## src/rtl/lut_cfg_pkg.sv

```systemverilog
// lut_cfg_pkg: state encoding and parameter derivations shared by the LUT config loader
package lut_cfg_pkg;
  typedef enum logic [1:0] {IDLE, LOAD, COMMIT, DONE} state_t;
  function automatic int clog2(input int n);
    int r;
    r = 0;
    while ((1 << r) < n) r++;
    return r < 1 ? 1 : r;
  endfunction
  function automatic int cfg_width(input int inputs);
    return 2 * (1 << inputs) + 1;
  endfunction
  function automatic int words_per_lut(input int cfg_w, input int word_w);
    return (cfg_w + word_w - 1) / word_w;
  endfunction
endpackage

```

## src/rtl/lut_cfg_loader_assembler.sv

```systemverilog
// cfg_word_assembler: packs WORD_W words into a CFG_W frame
// cclk/rst_n clock and async active-low reset; clr empties the frame and
// rewinds the word counter; we writes data as the next word; frame_nxt is
// the frame including the word being written this cycle; last flags the final word.
module cfg_word_assembler
  import lut_cfg_pkg::*;
#(
  parameter int WORD_W = 8,
  parameter int CFG_W = 33,
  localparam int WORDS = words_per_lut(CFG_W, WORD_W),
  localparam int CNT_W = clog2(WORDS)
) (
  input  logic              cclk,
  input  logic              rst_n,
  input  logic              clr,
  input  logic              we,
  input  logic [WORD_W-1:0] data,
  output logic [CFG_W-1:0]  frame_nxt,
  output logic              last
);
  logic [CFG_W-1:0] frame;
  logic [CNT_W-1:0] cnt;
  assign last = cnt == CNT_W'(WORDS - 1);
  // bits of the final word above CFG_W-1 have no destination and are dropped
  always_comb begin
    frame_nxt = frame;
    for (int b = 0; b < CFG_W; b++)
      if (we && b / WORD_W == int'(cnt)) frame_nxt[b] = data[b % WORD_W];
  end
  always_ff @(posedge cclk or negedge rst_n)
    if (!rst_n) begin
      frame <= '0;
      cnt <= '0;
    end else if (clr) begin
      frame <= '0;
      cnt <= '0;
    end else if (we) begin
      frame <= frame_nxt;
      cnt <= last ? '0 : cnt + 1'b1;
    end
endmodule

```

## src/rtl/lut_cfg_loader.sv

```systemverilog
// lut_cfg_loader: streams config words into frames and commits one frame per LUT
// cclk/rst_n clock and async active-low reset; start begins a pass from IDLE;
// cfg_data/cfg_valid/cfg_ready word stream; config_out shared frame bus;
// cen_out one-hot enable pulsed in COMMIT; lut_idx LUT being loaded;
// busy high outside IDLE; done one-cycle end-of-pass pulse.
module lut_cfg_loader
  import lut_cfg_pkg::*;
#(
  parameter int INPUTS = 4,
  parameter int NUM_LUTS = 8,
  parameter int WORD_W = 8,
  localparam int CFG_W = cfg_width(INPUTS),
  localparam int IDX_W = clog2(NUM_LUTS)
) (
  input  logic                cclk,
  input  logic                rst_n,
  input  logic                start,
  input  logic [WORD_W-1:0]   cfg_data,
  input  logic                cfg_valid,
  output logic                cfg_ready,
  output logic [CFG_W-1:0]    config_out,
  output logic [NUM_LUTS-1:0] cen_out,
  output logic [IDX_W-1:0]    lut_idx,
  output logic                busy,
  output logic                done
);
  state_t state;
  logic we, clr, last;
  logic [CFG_W-1:0] frame_nxt;
  assign we = cfg_valid && cfg_ready;
  assign clr = (state == IDLE && start) || state == COMMIT;
  assign busy = state != IDLE;
  cfg_word_assembler #(.WORD_W(WORD_W), .CFG_W(CFG_W)) u_asm (
    .cclk(cclk),
    .rst_n(rst_n),
    .clr(clr),
    .we(we),
    .data(cfg_data),
    .frame_nxt(frame_nxt),
    .last(last)
  );
  // config_out is loaded on the edge entering COMMIT so it is already stable
  // while cen_out is high
  always_ff @(posedge cclk or negedge rst_n)
    if (!rst_n) begin
      state <= IDLE;
      cfg_ready <= 1'b0;
      config_out <= '0;
      cen_out <= '0;
      lut_idx <= '0;
      done <= 1'b0;
    end else begin
      cen_out <= '0;
      done <= 1'b0;
      case (state)
        IDLE: if (start) begin
          state <= LOAD;
          lut_idx <= '0;
          cfg_ready <= 1'b1;
        end
        LOAD: if (we && last) begin
          state <= COMMIT;
          cfg_ready <= 1'b0;
          config_out <= frame_nxt;
          cen_out <= NUM_LUTS'(1) << lut_idx;
        end
        COMMIT: if (lut_idx == IDX_W'(NUM_LUTS - 1)) begin
          state <= DONE;
          done <= 1'b1;
        end else begin
          state <= LOAD;
          lut_idx <= lut_idx + 1'b1;
          cfg_ready <= 1'b1;
        end
        DONE: state <= IDLE;
      endcase
    end
endmodule

```

## config.mk

```make
export PLATFORM = ihp-sg13g2
export DESIGN_NAME = lut_cfg_loader
export DESIGN_NICKNAME = d
export VERILOG_FILES = /design/src/rtl/lut_cfg_pkg.sv /design/src/rtl/lut_cfg_loader_assembler.sv /design/src/rtl/lut_cfg_loader.sv
export SDC_FILE = /design/constraint.sdc
export NUM_CORES = 1
export LEC_CHECK = 0
export BUFFER_PORTS_ARGS = -buffer_cell sg13g2_buf_2
export CAP_MARGIN = 30
export CORE_AREA = 25 25 206 119
export CTS_CLUSTER_DIAMETER = 80
export DETAILED_ROUTE_END_ITERATION = 16
export DIE_AREA = 0 0 231 144
export GPL_TIMING_DRIVEN = 1
export SLEW_MARGIN = 15
export SYNTH_ARGS = -nofsm -noshare
export SYNTH_HDL_FRONTEND = slang
export SYNTH_SLANG_ARGS = --single-unit
export TNS_END_PERCENT = 5
```

## constraint.sdc

```tcl
create_clock -name cclk -period 1.5 [get_ports cclk]
set_clock_uncertainty 0.05 [all_clocks]
set_input_delay 0.075 -clock cclk [delete_from_list [all_inputs] [get_ports cclk]]
set_output_delay 0.075 -clock cclk [all_outputs]
set_load 0.01 [all_outputs]
```

==> results of run 1 <==
-- worst min-delay path, cell delays in order --
cell	delay, ns
buf_2	0.06
nand2b_1	0.06
a21oi_1	0.08
nor3_1	0.04
-- per-stage QoR --
stage	instance area, um2	worst slack (ns)
after floorplan	6790	0.480
after global placement	7260	0.292
after detailed placement	7260	0.226
after CTS	8120	0.218
after global routing	8120	0.145
final	8120	0.234
-- per-layer routing --
layer	global-route usage, %	vias to the layer above	wire length, um
Metal5	0	-	0
Metal3	9.31	20	6190
Metal1	-	1328	-
Metal4	0	0	124
Metal2	10.6	1155	5880
-- worst max path at each step --
stage                        startpoint  cells after the start                         end
2_1_floorplan     cfg_ready$_DFFE_PN0P_                      5  config_out[10]$_DFFE_PN0P_
3_3_place_gp   u_asm.cnt[1]$_DFFE_PN0P_                      4   config_out[8]$_DFFE_PN0P_
3_5_place_dp      cfg_ready$_DFFE_PN0P_                      4   config_out[4]$_DFFE_PN0P_
4_1_cts           cfg_ready$_DFFE_PN0P_                      4  config_out[10]$_DFFE_PN0P_
5_1_grt           cfg_ready$_DFFE_PN0P_                      4        cen_out[1]$_DFF_PN0_
6_report       u_asm.cnt[1]$_DFFE_PN0P_                      4  config_out[10]$_DFFE_PN0P_
-- cell type report --
cell class	count	share of cell area [%]
timing repair buffer	98	10.4
clock buffer	17	9.23
sequential	83	50.1
clock inverter	13	0.872
multi-input combinational	162	26.2
inverter	49	3.29
-- sequential cells by signal, summed over array words and instances, names as in the netlist --
signal / count
cen_out: 8
cfg_ready: 1
config_out: 33
done: 1
lut_idx: 3
state: 2
u_asm.cnt: 3
u_asm.frame: 32
-- repair_timing --
action	4_1_cts	5_1_grt
hold endpoints to repair	4	0
endpoints found under the setup margin	0	0
hold buffers	2	0
-- logic make-up (layout without fill, tap and decap cells) --
family	count (synthesis)	in the layout	share of synthesized area (%)
AOI/OAI and AO/OA	56	56	7.83
muxes	65	65	17.4
buffers and inverters	70	177	8.89
DFF	83	83	59.9
and+or+nand+nor	41	41	6.04
-- placed cells by master (no fill, tap or decap), types with 3 or more instances in the layout --
| cell type | instances |
|---|---|
| a21o_1 | 3 |
| nor2b_1 | 3 |
| nand3_1 | 4 |
| nand2b_1 | 6 |
| nor4_1 | 8 |
| dfrbpq_1 | 83 |
| buf_2 | 62 |
| a21oi_1 | 46 |
| buf_16 | 16 |
| inv_1 | 62 |
| and2_1 | 3 |
| mux2_1 | 64 |
| buf_1 | 34 |
| o21ai_1 | 4 |
| nor2_1 | 3 |
-- where the power goes --
group | switching, W | total, W | internal (W)
logic | 0.000720 | 0.00154 | 0.000819
clock network | 0.000724 | 0.00234 | 0.00162
registers | 0.000280 | 0.00429 | 0.00401
==> run summary, run 1 <==
Global routing usage summed across all routing layers: 4.96%
Number of antenna diodes: 0
Fmax: 790 MHz
P&R area growth vs syn: 19.5%
Post-route non-filler standard cell count: 422
Total CTS buffers: 17
CTS H-tree lvls: 4
Worst path required time: 1.63 ns
Row cnt: 24
Tap cell count: 0
Worst stage delay on the critical path: 0.31 ns
Total die area: 33,300 um2
Post-CTS repair timing setup buffer count: 0
Slowest cell on the critical path: or4_1
Layout Utilization: 49.6%
Leading area contributor after synthesis: dfrbpq_1
Run status: finished with violations
Power density normalized to cell area: 1010 nW/um2
Total negative setup slack: 0 ns
TritonRoute pass-1 iters: 4
Crit path DAT: 1.39 ns
Area of combinational cells with multiple inputs: 2120 um2
Total power consumption of the routed design: 0.00817 W
Final antenna-violating net count: 0
Main synth FF type: dfrbpq_1
Starting Density: 41.5%
Cells on worst reg2reg path: 4
Layout net count: 423
Failing checks: fanout limit
Family of cells with the greatest summed delay on the critical path: simple AND/OR/NAND/NOR gates
Critical setup path kind: register to register
PortBufs: 58
Worst Hold End: lut_idx[1]$_DFFE_PN0P_
Final setup violation count: 0
Final Hold Vio Count: 0
Number of instances in the synthesized netlist: 315
Filler cells: 898
Num Clock Sinks: 83
Maximum clock path buffer count: 2
Worst vdd ir: 0.0311 V
Number of flip-flops and latches in the synthesized netlist: 83
Number of distinct library cell variants in the gate-level netlist after synthesis: 31
First-pass GRT wire length: 18.7 mm
Number of antenna violations at the first check in global routing: 0
Vertical die dimension: 144 um
Detailed-route wire length: 12.2 mm
Hold path startpoint: start
DIE WIDTH: 231 um
Aggregate global routing overflow: 0
Clock latency on the worst-skew pair: 0.29 ns
Crit path buf inv count: 1
Resize count post-CTS: 0
Placer's final routability congestion estimate: 0.484
Final routed wire length divided by cell count: 28.9 um
Proportion of layout cells with a drive suffix above 1: 19.7%
Post-DP HPWL: 9.46 mm
Class of the worst hold path: primary input to register
Area share of the largest cell type after synthesis: 59.9%
Most numerous cell types in the synthesized netlist: 83 x dfrbpq_1, 64 x mux2_1, 49 x inv_1, 46 x a21oi_1, 10 x buf_1
Sort of element at the end of the critical path: register
Reg clk slew, reported paths: 0.03 ns
Register area share after synthesis: 59.9%
Final period utilization: 84.4%
Synthesized area per cell: 21.6 um2
Setup repair after global routing missed its margin: no
Largest net degree at the start of global routing: 17
Max Slew Vio Count: 0
Hold Path Stages: 4
Via count of the routed design: 2,503
Time the worst path needs with I/O delays and setup: 1.27 ns
Pins over their fanout limit: 1
Footprint of the flip-flops and latches: 4070 um2
Number of remaining DRC errors: 0
Boundary Pins: 59
Total of max-cap violations: 0
Critical register-to-register path startpoint: u_asm.cnt[1]$_DFFE_PN0P_
Worst relative slew slack: 83.2%
Number of global-route vias before repair: 2,748
Static leakage: 575 nW
Net count after synthesis: 327
TritonCTS clock tree: built
CP cell instances: nand2b_2 -> or4_1 -> buf_1 -> mux2_1
Core area: 16,400 um2
End of the worst register-to-register path: config_out[10]$_DFFE_PN0P_
Clk Tree Root Cell: buf_8
Min Hold Slack: 0.0168 ns
Syn Std Cell Area: 6790 um2
Violation count after the first detailed-route iteration: 157
Critical path startpoint category: register
Peak fanout along the critical path: 8
Detailed-route vias per instance: 5.93
Worst Tran Pin Value: 0.420 ns
Warnings from Yosys: 1
R2R setup slack: 0.23 ns
Most numerous cell in the Yosys netlist: dfrbpq_1
Synth top area cells: dfrbpq_1 60%, mux2_1 17%, a21oi_1 6.1%, inv_1 3.9%, buf_16 2.7%
DP Cell Count: 390
Power figures use the tool's default switching activity.
==> run 2, diff against run 1 <==
==> constraint.sdc (replaced) <==
create_clock -name cclk -period 1.35 [get_ports cclk]
set_clock_uncertainty 0.05 [all_clocks]
set_input_delay 0.0675 -clock cclk [delete_from_list [all_inputs] [get_ports cclk]]
set_output_delay 0.0675 -clock cclk [all_outputs]
set_load 0.01 [all_outputs]
==> run 2 against run 1 <==
- the flow still finishes with violations (fanout limit)
- sequential share of layout area shrank 0.44 points
- sequential power is 11% higher
- critical path type is now register to output port
- via count is 3.0% higher
- routed wire length increased by 3.1%
- power rose by 12%
- critical path depth rose by 1
- flip-flop and latch count is the same
- utilization up 0.44 points
- cell area increased by 0.89%
- global-route usage up 0.20 points
==> run summary, run 2 (synthesized netlist as in run 1, its figures left out) <==
Proportion of layout cells with a drive suffix above 1: 20.3% (+0.61 points)
Final routed wire length divided by cell count: 29.3 um (+1.4%)
Boundary Pins: 59 (unchanged)
Top cell by count, worst path: buf_2
Design area: 8190 um2 (+0.89%)
Number of remaining DRC errors: 0 (unchanged)
Final period utilization: 91.1%
Reg clk slew, reported paths: 0.03 ns (about the same)
Sort of element at the end of the critical path: output port
Global routing Metal3 resource utilization: 9.65% (+0.33 points)
Class of the worst hold path: primary input to register
Violation count after the first detailed-route iteration: 154 (-1.9%)
Slowest cell on the critical path: dfrbpq_1
Worst Hold End: u_asm.cnt[0]$_DFFE_PN0P_
Worst vdd ir: 0.00918 V (-70%)
Maximum clock path buffer count: 2 (unchanged)
Crit path DAT: 1.11 ns (-0.28 ns)
Total die area: 33,300 um2 (unchanged)
Grt Metal2 use: 11.1% (+0.46 points)
Total power consumption of the routed design: 0.00914 W (+12%)
Largest net degree at the start of global routing: 17 (unchanged)
Power density normalized to cell area: 1120 nW/um2 (+11%)
Pins over their fanout limit: 1 (unchanged)
Post-CTS repair timing setup buffer count: 0 (unchanged)
Metal4 track utilization from global routing: 0% (unchanged)
Detailed-route wire length: 12.6 mm (+3.1%)
Starting Density: 41.5% (unchanged)
Post-DP HPWL: 9.80 mm (+3.6%)
CTS H-tree lvls: 4 (unchanged)
Top library cells by usage in the layout, fill and taps aside: 83 x dfrbpq_1, 65 x buf_2, 64 x mux2_1, 62 x inv_1, 46 x a21oi_1
Detailed-route vias per instance: 6.01 (+1.3%)
Biggest regs: config_out (33), u_asm.frame (32), cen_out (8)
Aggregate global routing overflow: 0 (unchanged)
Row cnt: 24 (unchanged)
Total CTS buffers: 17 (unchanged)
Setup repair after global routing missed its margin: no
Area after DPL: 7320 um2 (+0.75%)
Core area: 16,400 um2 (unchanged)
Time the worst path needs with I/O delays and setup: 1.23 ns
Total negative setup slack: 0 ns (unchanged)
Clk Tree Root Cell: buf_8
Static leakage: 572 nW (-0.44%)
Vertical die dimension: 144 um (unchanged)
DIE WIDTH: 231 um (unchanged)
Worst Tran Pin Value: 0.323 ns (-0.0976 ns)
Cells on worst reg2reg path: 5 (+1)
Placer's final routability congestion estimate: 0.493 (+1.8%)
Layout Utilization: 50.0% (+0.44 points)
Tap cell count: 0 (unchanged)
Total of max-cap violations: 0 (unchanged)
Hold path startpoint: cfg_valid
Register bank with the most flops: config_out
Clock latency on the worst-skew pair: 0.29 ns (about the same)
Run status: finished with violations
Peak fanout along the critical path: 8 (unchanged)
First-pass GRT wire length: 19.4 mm (+3.7%)
TritonRoute pass-1 iters: 4 (unchanged)
Num Clock Sinks: 83 (unchanged)
End of the worst register-to-register path: u_asm.frame[20]$_DFFE_PN0P_
Final setup violation count: 0 (unchanged)
Via count of the routed design: 2,577 (+3.0%)
CP cell instances: inv_1 -> buf_2 -> buf_1 -> nand2_1 -> buf_2
R2R setup slack: 0.15 ns (-0.08 ns)
Final antenna-violating net count: 0 (unchanged)
Number of antenna diodes: 0 (unchanged)
PortBufs: 58 (unchanged)
Fmax: 813 MHz
Critical setup path kind: register to output port
Layout net count: 430 (+1.7%)
Number of antenna violations at the first check in global routing: 0 (unchanged)
Worst stage delay on the critical path: 0.21 ns (-0.10 ns)
Max Slew Vio Count: 0 (unchanged)
Hold Path Stages: 4 (unchanged)
Worst path required time: 1.23 ns (-0.40 ns)
Critical register-to-register path startpoint: state[1]$_DFFE_PN0P_
Critical path startpoint category: register
Global routing usage summed across all routing layers: 5.16% (+0.20 points)
TritonCTS clock tree: built
Failing checks: fanout limit
Number of global-route vias before repair: 2,807 (+2.1%)
Most Used Layer, Global Route: Metal2
P&R area growth vs syn: 20.6%
Most common library cell in the layout ignoring fill and taps: dfrbpq_1
Final Hold Vio Count: 0 (unchanged)
Number of flip-flops in the largest register: 33 (unchanged)
Worst relative slew slack: 87.1% (+3.9 points)
run 2: cell types whose count changed in the layout (fill, tap and decap cells not counted):
cell | before | now
buf_2 | 62 | 65
buf_1 | 34 | 36
buf_4 | 0 | 1
dlygate4sd3_1 | 2 | 3
run 2: worst max-delay path by stage:
stage                              from                          to  depth (start not counted)
4_1_cts            state[0]$_DFFE_PN0P_                        busy                          5
2_1_floorplan     cfg_ready$_DFFE_PN0P_  config_out[10]$_DFFE_PN0P_                          5
6_report           state[0]$_DFFE_PN0P_                        busy                          5
5_1_grt        u_asm.cnt[1]$_DFFE_PN0P_        cen_out[1]$_DFF_PN0_                          5
3_3_place_gp   u_asm.cnt[1]$_DFFE_PN0P_        cen_out[1]$_DFF_PN0_                          5
3_5_place_dp   u_asm.cnt[1]$_DFFE_PN0P_        cen_out[1]$_DFF_PN0_                          5
run 2: where the power goes:
part           total (W)  switching, W  internal, W
logic            0.00176      0.000836     0.000920
registers        0.00478      0.000321      0.00446
clock network    0.00260      0.000803      0.00180
run 2: timing repair:
action / 4_1_cts / 5_1_grt
resized for setup: 0 / 1
endpoints found under the setup margin: 0 / 1
hold buffers: 3 / 0
endpoints found under the hold margin: 4 / 0
run 2: area by class of cell:
cell class	instances	area, um2
clock buffer	17	749
clock inverter	13	70.8
fill	904	8180
inverter	49	267
multi-input combinational	162	2120
sequential	83	4070
timing repair buffer	105	914
run 2: stage by stage:
stage	std cells	hold slack (ns)	setup slack, ns
floorplan	315	0.115	0.330
global placement	396	0.229	0.157
detailed placement	396	0.225	0.140
CTS	429	0.0282	0.0676
global route	429	0.0449	0.0252
finish	429	0.0389	0.120
run 2: routing by layer:
layer / vias up / routed length, um
Metal1: 1349 / -
Metal2: 1188 / 6030
Metal3: 40 / 6400
Metal4: 0 / 140
Metal5: - / 0
run 2: worst max-delay path, delay by kind of cell, from the launching register on:
kind,cells,cell delay [ns]
AND/OR/NAND/NOR,1,0.08
flip-flops,1,0.21
buffers and inverters,4,0.53
==> run 3, diff against run 2 <==
--- a/config.mk
+++ b/config.mk
@@ -7,10 +7,10 @@
 export LEC_CHECK = 0
 export BUFFER_PORTS_ARGS = -buffer_cell sg13g2_buf_2
 export CAP_MARGIN = 30
-export CORE_AREA = 25 25 206 119
+export CORE_AREA = 18 18 199 112
 export CTS_CLUSTER_DIAMETER = 80
 export DETAILED_ROUTE_END_ITERATION = 16
-export DIE_AREA = 0 0 231 144
+export DIE_AREA = 0 0 217 130
 export GPL_TIMING_DRIVEN = 1
 export SLEW_MARGIN = 15
 export SYNTH_ARGS = -nofsm -noshare
==> run 3 against run 2 <==
- die area fell by 15%
- count of clock-buffer cells in the layout did not move
- register-to-register slack barely moved
- critical endpoint unchanged
- sequential power barely moved
- critical path depth did not move
- the run still ends with fanout limit unresolved
- utilization barely moved
- global-route usage rose by 0.95 points
- non-clock buffer count did not move
- maximum frequency rose by 1.3%
- first-iteration DRC count fell by 21%
- combinational power barely moved
- power rose by 0.33%
==> run summary, run 3 (synthesized netlist as in run 1, its figures left out) <==
Setup repair after global routing missed its margin: no
Detailed-route wire length: 12.5 mm (-0.57%)
Slowest cell on the critical path: dfrbpq_1
Total die area: 28,200 um2 (-15%)
Tap cell count: 0 (unchanged)
Placer's final routability congestion estimate: 0.483 (-2.0%)
Starting Density: 41.5% (unchanged)
Filler cells: 908 (+0.44%)
Final antenna-violating net count: 0 (unchanged)
Worst Tran Pin Value: 0.380 ns (+0.0573 ns)
Final period utilization: 90.0% (-1.1 points)
Worst relative slew slack: 84.8% (-2.3 points)
Number of remaining DRC errors: 0 (unchanged)
Run status: finished with violations
Area of combinational cells with multiple inputs: 2120 um2 (unchanged)
Routed wire length on Metal4: 122 um (-13%)
Detailed-route vias per instance: 5.87 (-2.3%)
Clock latency on the worst-skew pair: 0.30 ns (about the same)
Final routed wire length divided by cell count: 29.1 um (-0.57%)
Critical setup path kind: register to output port
Share of power burned in registers: 52.2% (about the same)
Time the worst path needs with I/O delays and setup: 1.22 ns (-0.0154 ns)
Final setup violation count: 0 (unchanged)
Layout Utilization: 50.0% (about the same)
Via count of the routed design: 2,519 (-2.3%)
Top library cells by usage in the layout, fill and taps aside: 83 x dfrbpq_1, 67 x buf_2, 64 x mux2_1, 62 x inv_1, 46 x a21oi_1
Biggest regs: config_out (33), u_asm.frame (32), cen_out (8)
Layout net count: 430 (unchanged)
Worst stage delay on the critical path: 0.21 ns (about the same)
Number of antenna violations at the first check in global routing: 0 (unchanged)
TritonCTS clock tree: built
CTS H-tree lvls: 4 (unchanged)
Largest net degree at the start of global routing: 17 (unchanged)
Metal3 routed wirelength: 6.37 mm (-0.47%)
Pins over their fanout limit: 1 (unchanged)
Post-CTS repair timing setup buffer count: 0 (unchanged)
Total negative setup slack: 0 ns (unchanged)
Max Slew Vio Count: 0 (unchanged)
Proportion of layout cells with a drive suffix above 1: 21.0% (+0.70 points)
Critical path startpoint category: register
Global routing usage summed across all routing layers: 6.11% (+0.95 points)
First-pass GRT wire length: 19.3 mm (-0.67%)
Failing checks: fanout limit
Part of the power in the clock network: 28.7% (+0.2 points)
Class of the worst hold path: primary input to register
Register bank with the most flops: config_out
Peak fanout along the critical path: 6 (-2)
Pint: 0.00718 W (about the same)
P&R area growth vs syn: 20.6% (about the same)
Total CTS buffers: 17 (unchanged)
Max Used Layer: Metal5
CP cell instances: inv_1 -> buf_1 -> buf_1 -> nand2_1 -> buf_2
Most common library cell in the layout ignoring fill and taps: dfrbpq_1
Footprint of the flip-flops and latches: 4070 um2 (unchanged)
Crit path buf inv count: 4 (unchanged)
Total routed wire length on the Metal2 layer: 5.99 mm (-0.66%)
Vertical die dimension: 130 um (-9.7%)
Net switching power: 0.00199 W (+1.3%)
Fmax: 823 MHz (+1.3%)
Number of global-route vias before repair: 2,778 (-1.0%)
Row cnt: 24 (unchanged)
DIE WIDTH: 217 um (-6.1%)
Power density normalized to cell area: 1120 nW/um2 (+0.31%)
PortBufs: 58 (unchanged)
Design area: 8190 um2 (about the same)
Post-DP HPWL: 9.46 mm (-3.5%)
Worst path required time: 1.23 ns (about the same)
Number of antenna diodes: 0 (unchanged)
Crit path DAT: 1.10 ns (about the same)
Maximum clock path buffer count: 2 (unchanged)
Area after DPL: 7340 um2 (+0.27%)
Clk Tree Root Cell: buf_8
Resize count post-CTS: 0 (unchanged)
Number of flip-flops in the largest register: 33 (unchanged)
Final Hold Vio Count: 0 (unchanged)
Reg clk slew, reported paths: 0.03 ns (about the same)
Aggregate global routing overflow: 0 (unchanged)
Violation count after the first detailed-route iteration: 121 (-21%)
TritonRoute pass-1 iters: 4 (unchanged)
Boundary Pins: 59 (unchanged)
Family of cells with the greatest summed delay on the critical path: buffers and inverters
Portion of total power attributed to combinational logic: 19.1% (about the same)
Top cell by count, worst path: buf_1
Static leakage: 570 nW (-0.33%)
Num Clock Sinks: 83 (unchanged)
Proportion of total power due to net switching: 21.7% (+0.21 points)
Core area: 16,400 um2 (unchanged)
Worst vdd ir: 0.0116 V (+27%)
Total of max-cap violations: 0 (unchanged)
Sort of element at the end of the critical path: output port
==> run 3: changes by cell type in the layout (fill, tap and decap cells not counted) <==
cell / previous run / this run
dlygate4sd3_1: 3 / 2
buf_4: 1 / 2
buf_2: 65 / 67
buf_1: 36 / 34
==> run 3: worst register-to-register path, stage delays in order, from the launching register on <==
cell      delay, ns
dfrbpq_1       0.24
nand2b_2       0.15
or4_1          0.24
buf_1          0.22
mux2_1         0.19
==> run 3: cell type report <==
class | instances | area share [%]
sequential | 83 | 49.6
clock inverter | 13 | 0.864
inverter | 49 | 3.26
multi-input combinational | 162 | 25.9
timing repair buffer | 105 | 11.2
clock buffer | 17 | 9.15
==> run 3: final timing paths <==
kind / startpoint / endpoint / slack [ns] / cells past startpoint
max in group asynchronous: rst_n / config_out[11]$_DFFE_PN0P_ / 0.48 / 4
hold / removal: start / lut_idx[1]$_DFFE_PN0P_ / 0.02 / 4
setup / recovery: state[0]$_DFFE_PN0P_ / busy / 0.13 / 5
min in group asynchronous: rst_n / u_asm.frame[14]$_DFFE_PN0P_ / 0.34 / 2
hold reg to reg: u_asm.frame[3]$_DFFE_PN0P_ / config_out[3]$_DFFE_PN0P_ / 0.26 / 1
setup reg to reg: u_asm.cnt[1]$_DFFE_PN0P_ / config_out[9]$_DFFE_PN0P_ / 0.15 / 4
==> run 3: routing by layer <==
metal | vias to the layer above | global-route usage (%)
Metal5 | - | 0
Metal4 | 2 | 0
Metal3 | 41 | 11.1
Metal2 | 1131 | 13.5
Metal1 | 1345 | -
==> run 3: power groups by stage <==
stage                     Clock [W]  Combinational, W  Sequential (W)
after floorplan                   0           0.00114         0.00478
after global placement            0           0.00172         0.00480
after detailed placement          0           0.00175         0.00481
after CTS                   0.00267           0.00177         0.00479
after global routing        0.00277           0.00194         0.00485
final                       0.00263           0.00175         0.00478
==> run 3: what timing repair did <==
| action | CTS | global route |
|---|---|---|
| hold endpoints to repair | 5 | 0 |
| setup endpoints to repair | 0 | 0 |
| hold buffers | 2 | 0 |
==> run 3: stage by stage <==
step | instances | total power [W] | worst slack (ns) | hold slack (ns)
6_report | 429 | 0.00917 | 0.135 | 0.0196
5_1_grt | 429 | 0.00957 | 0.0441 | 0.0190
4_1_cts | 429 | 0.00923 | 0.122 | 0.000710
3_5_place_dp | 397 | 0.00656 | 0.157 | 0.234
3_3_place_gp | 397 | 0.00652 | 0.199 | 0.222
2_1_floorplan | 315 | 0.00591 | 0.330 | 0.115
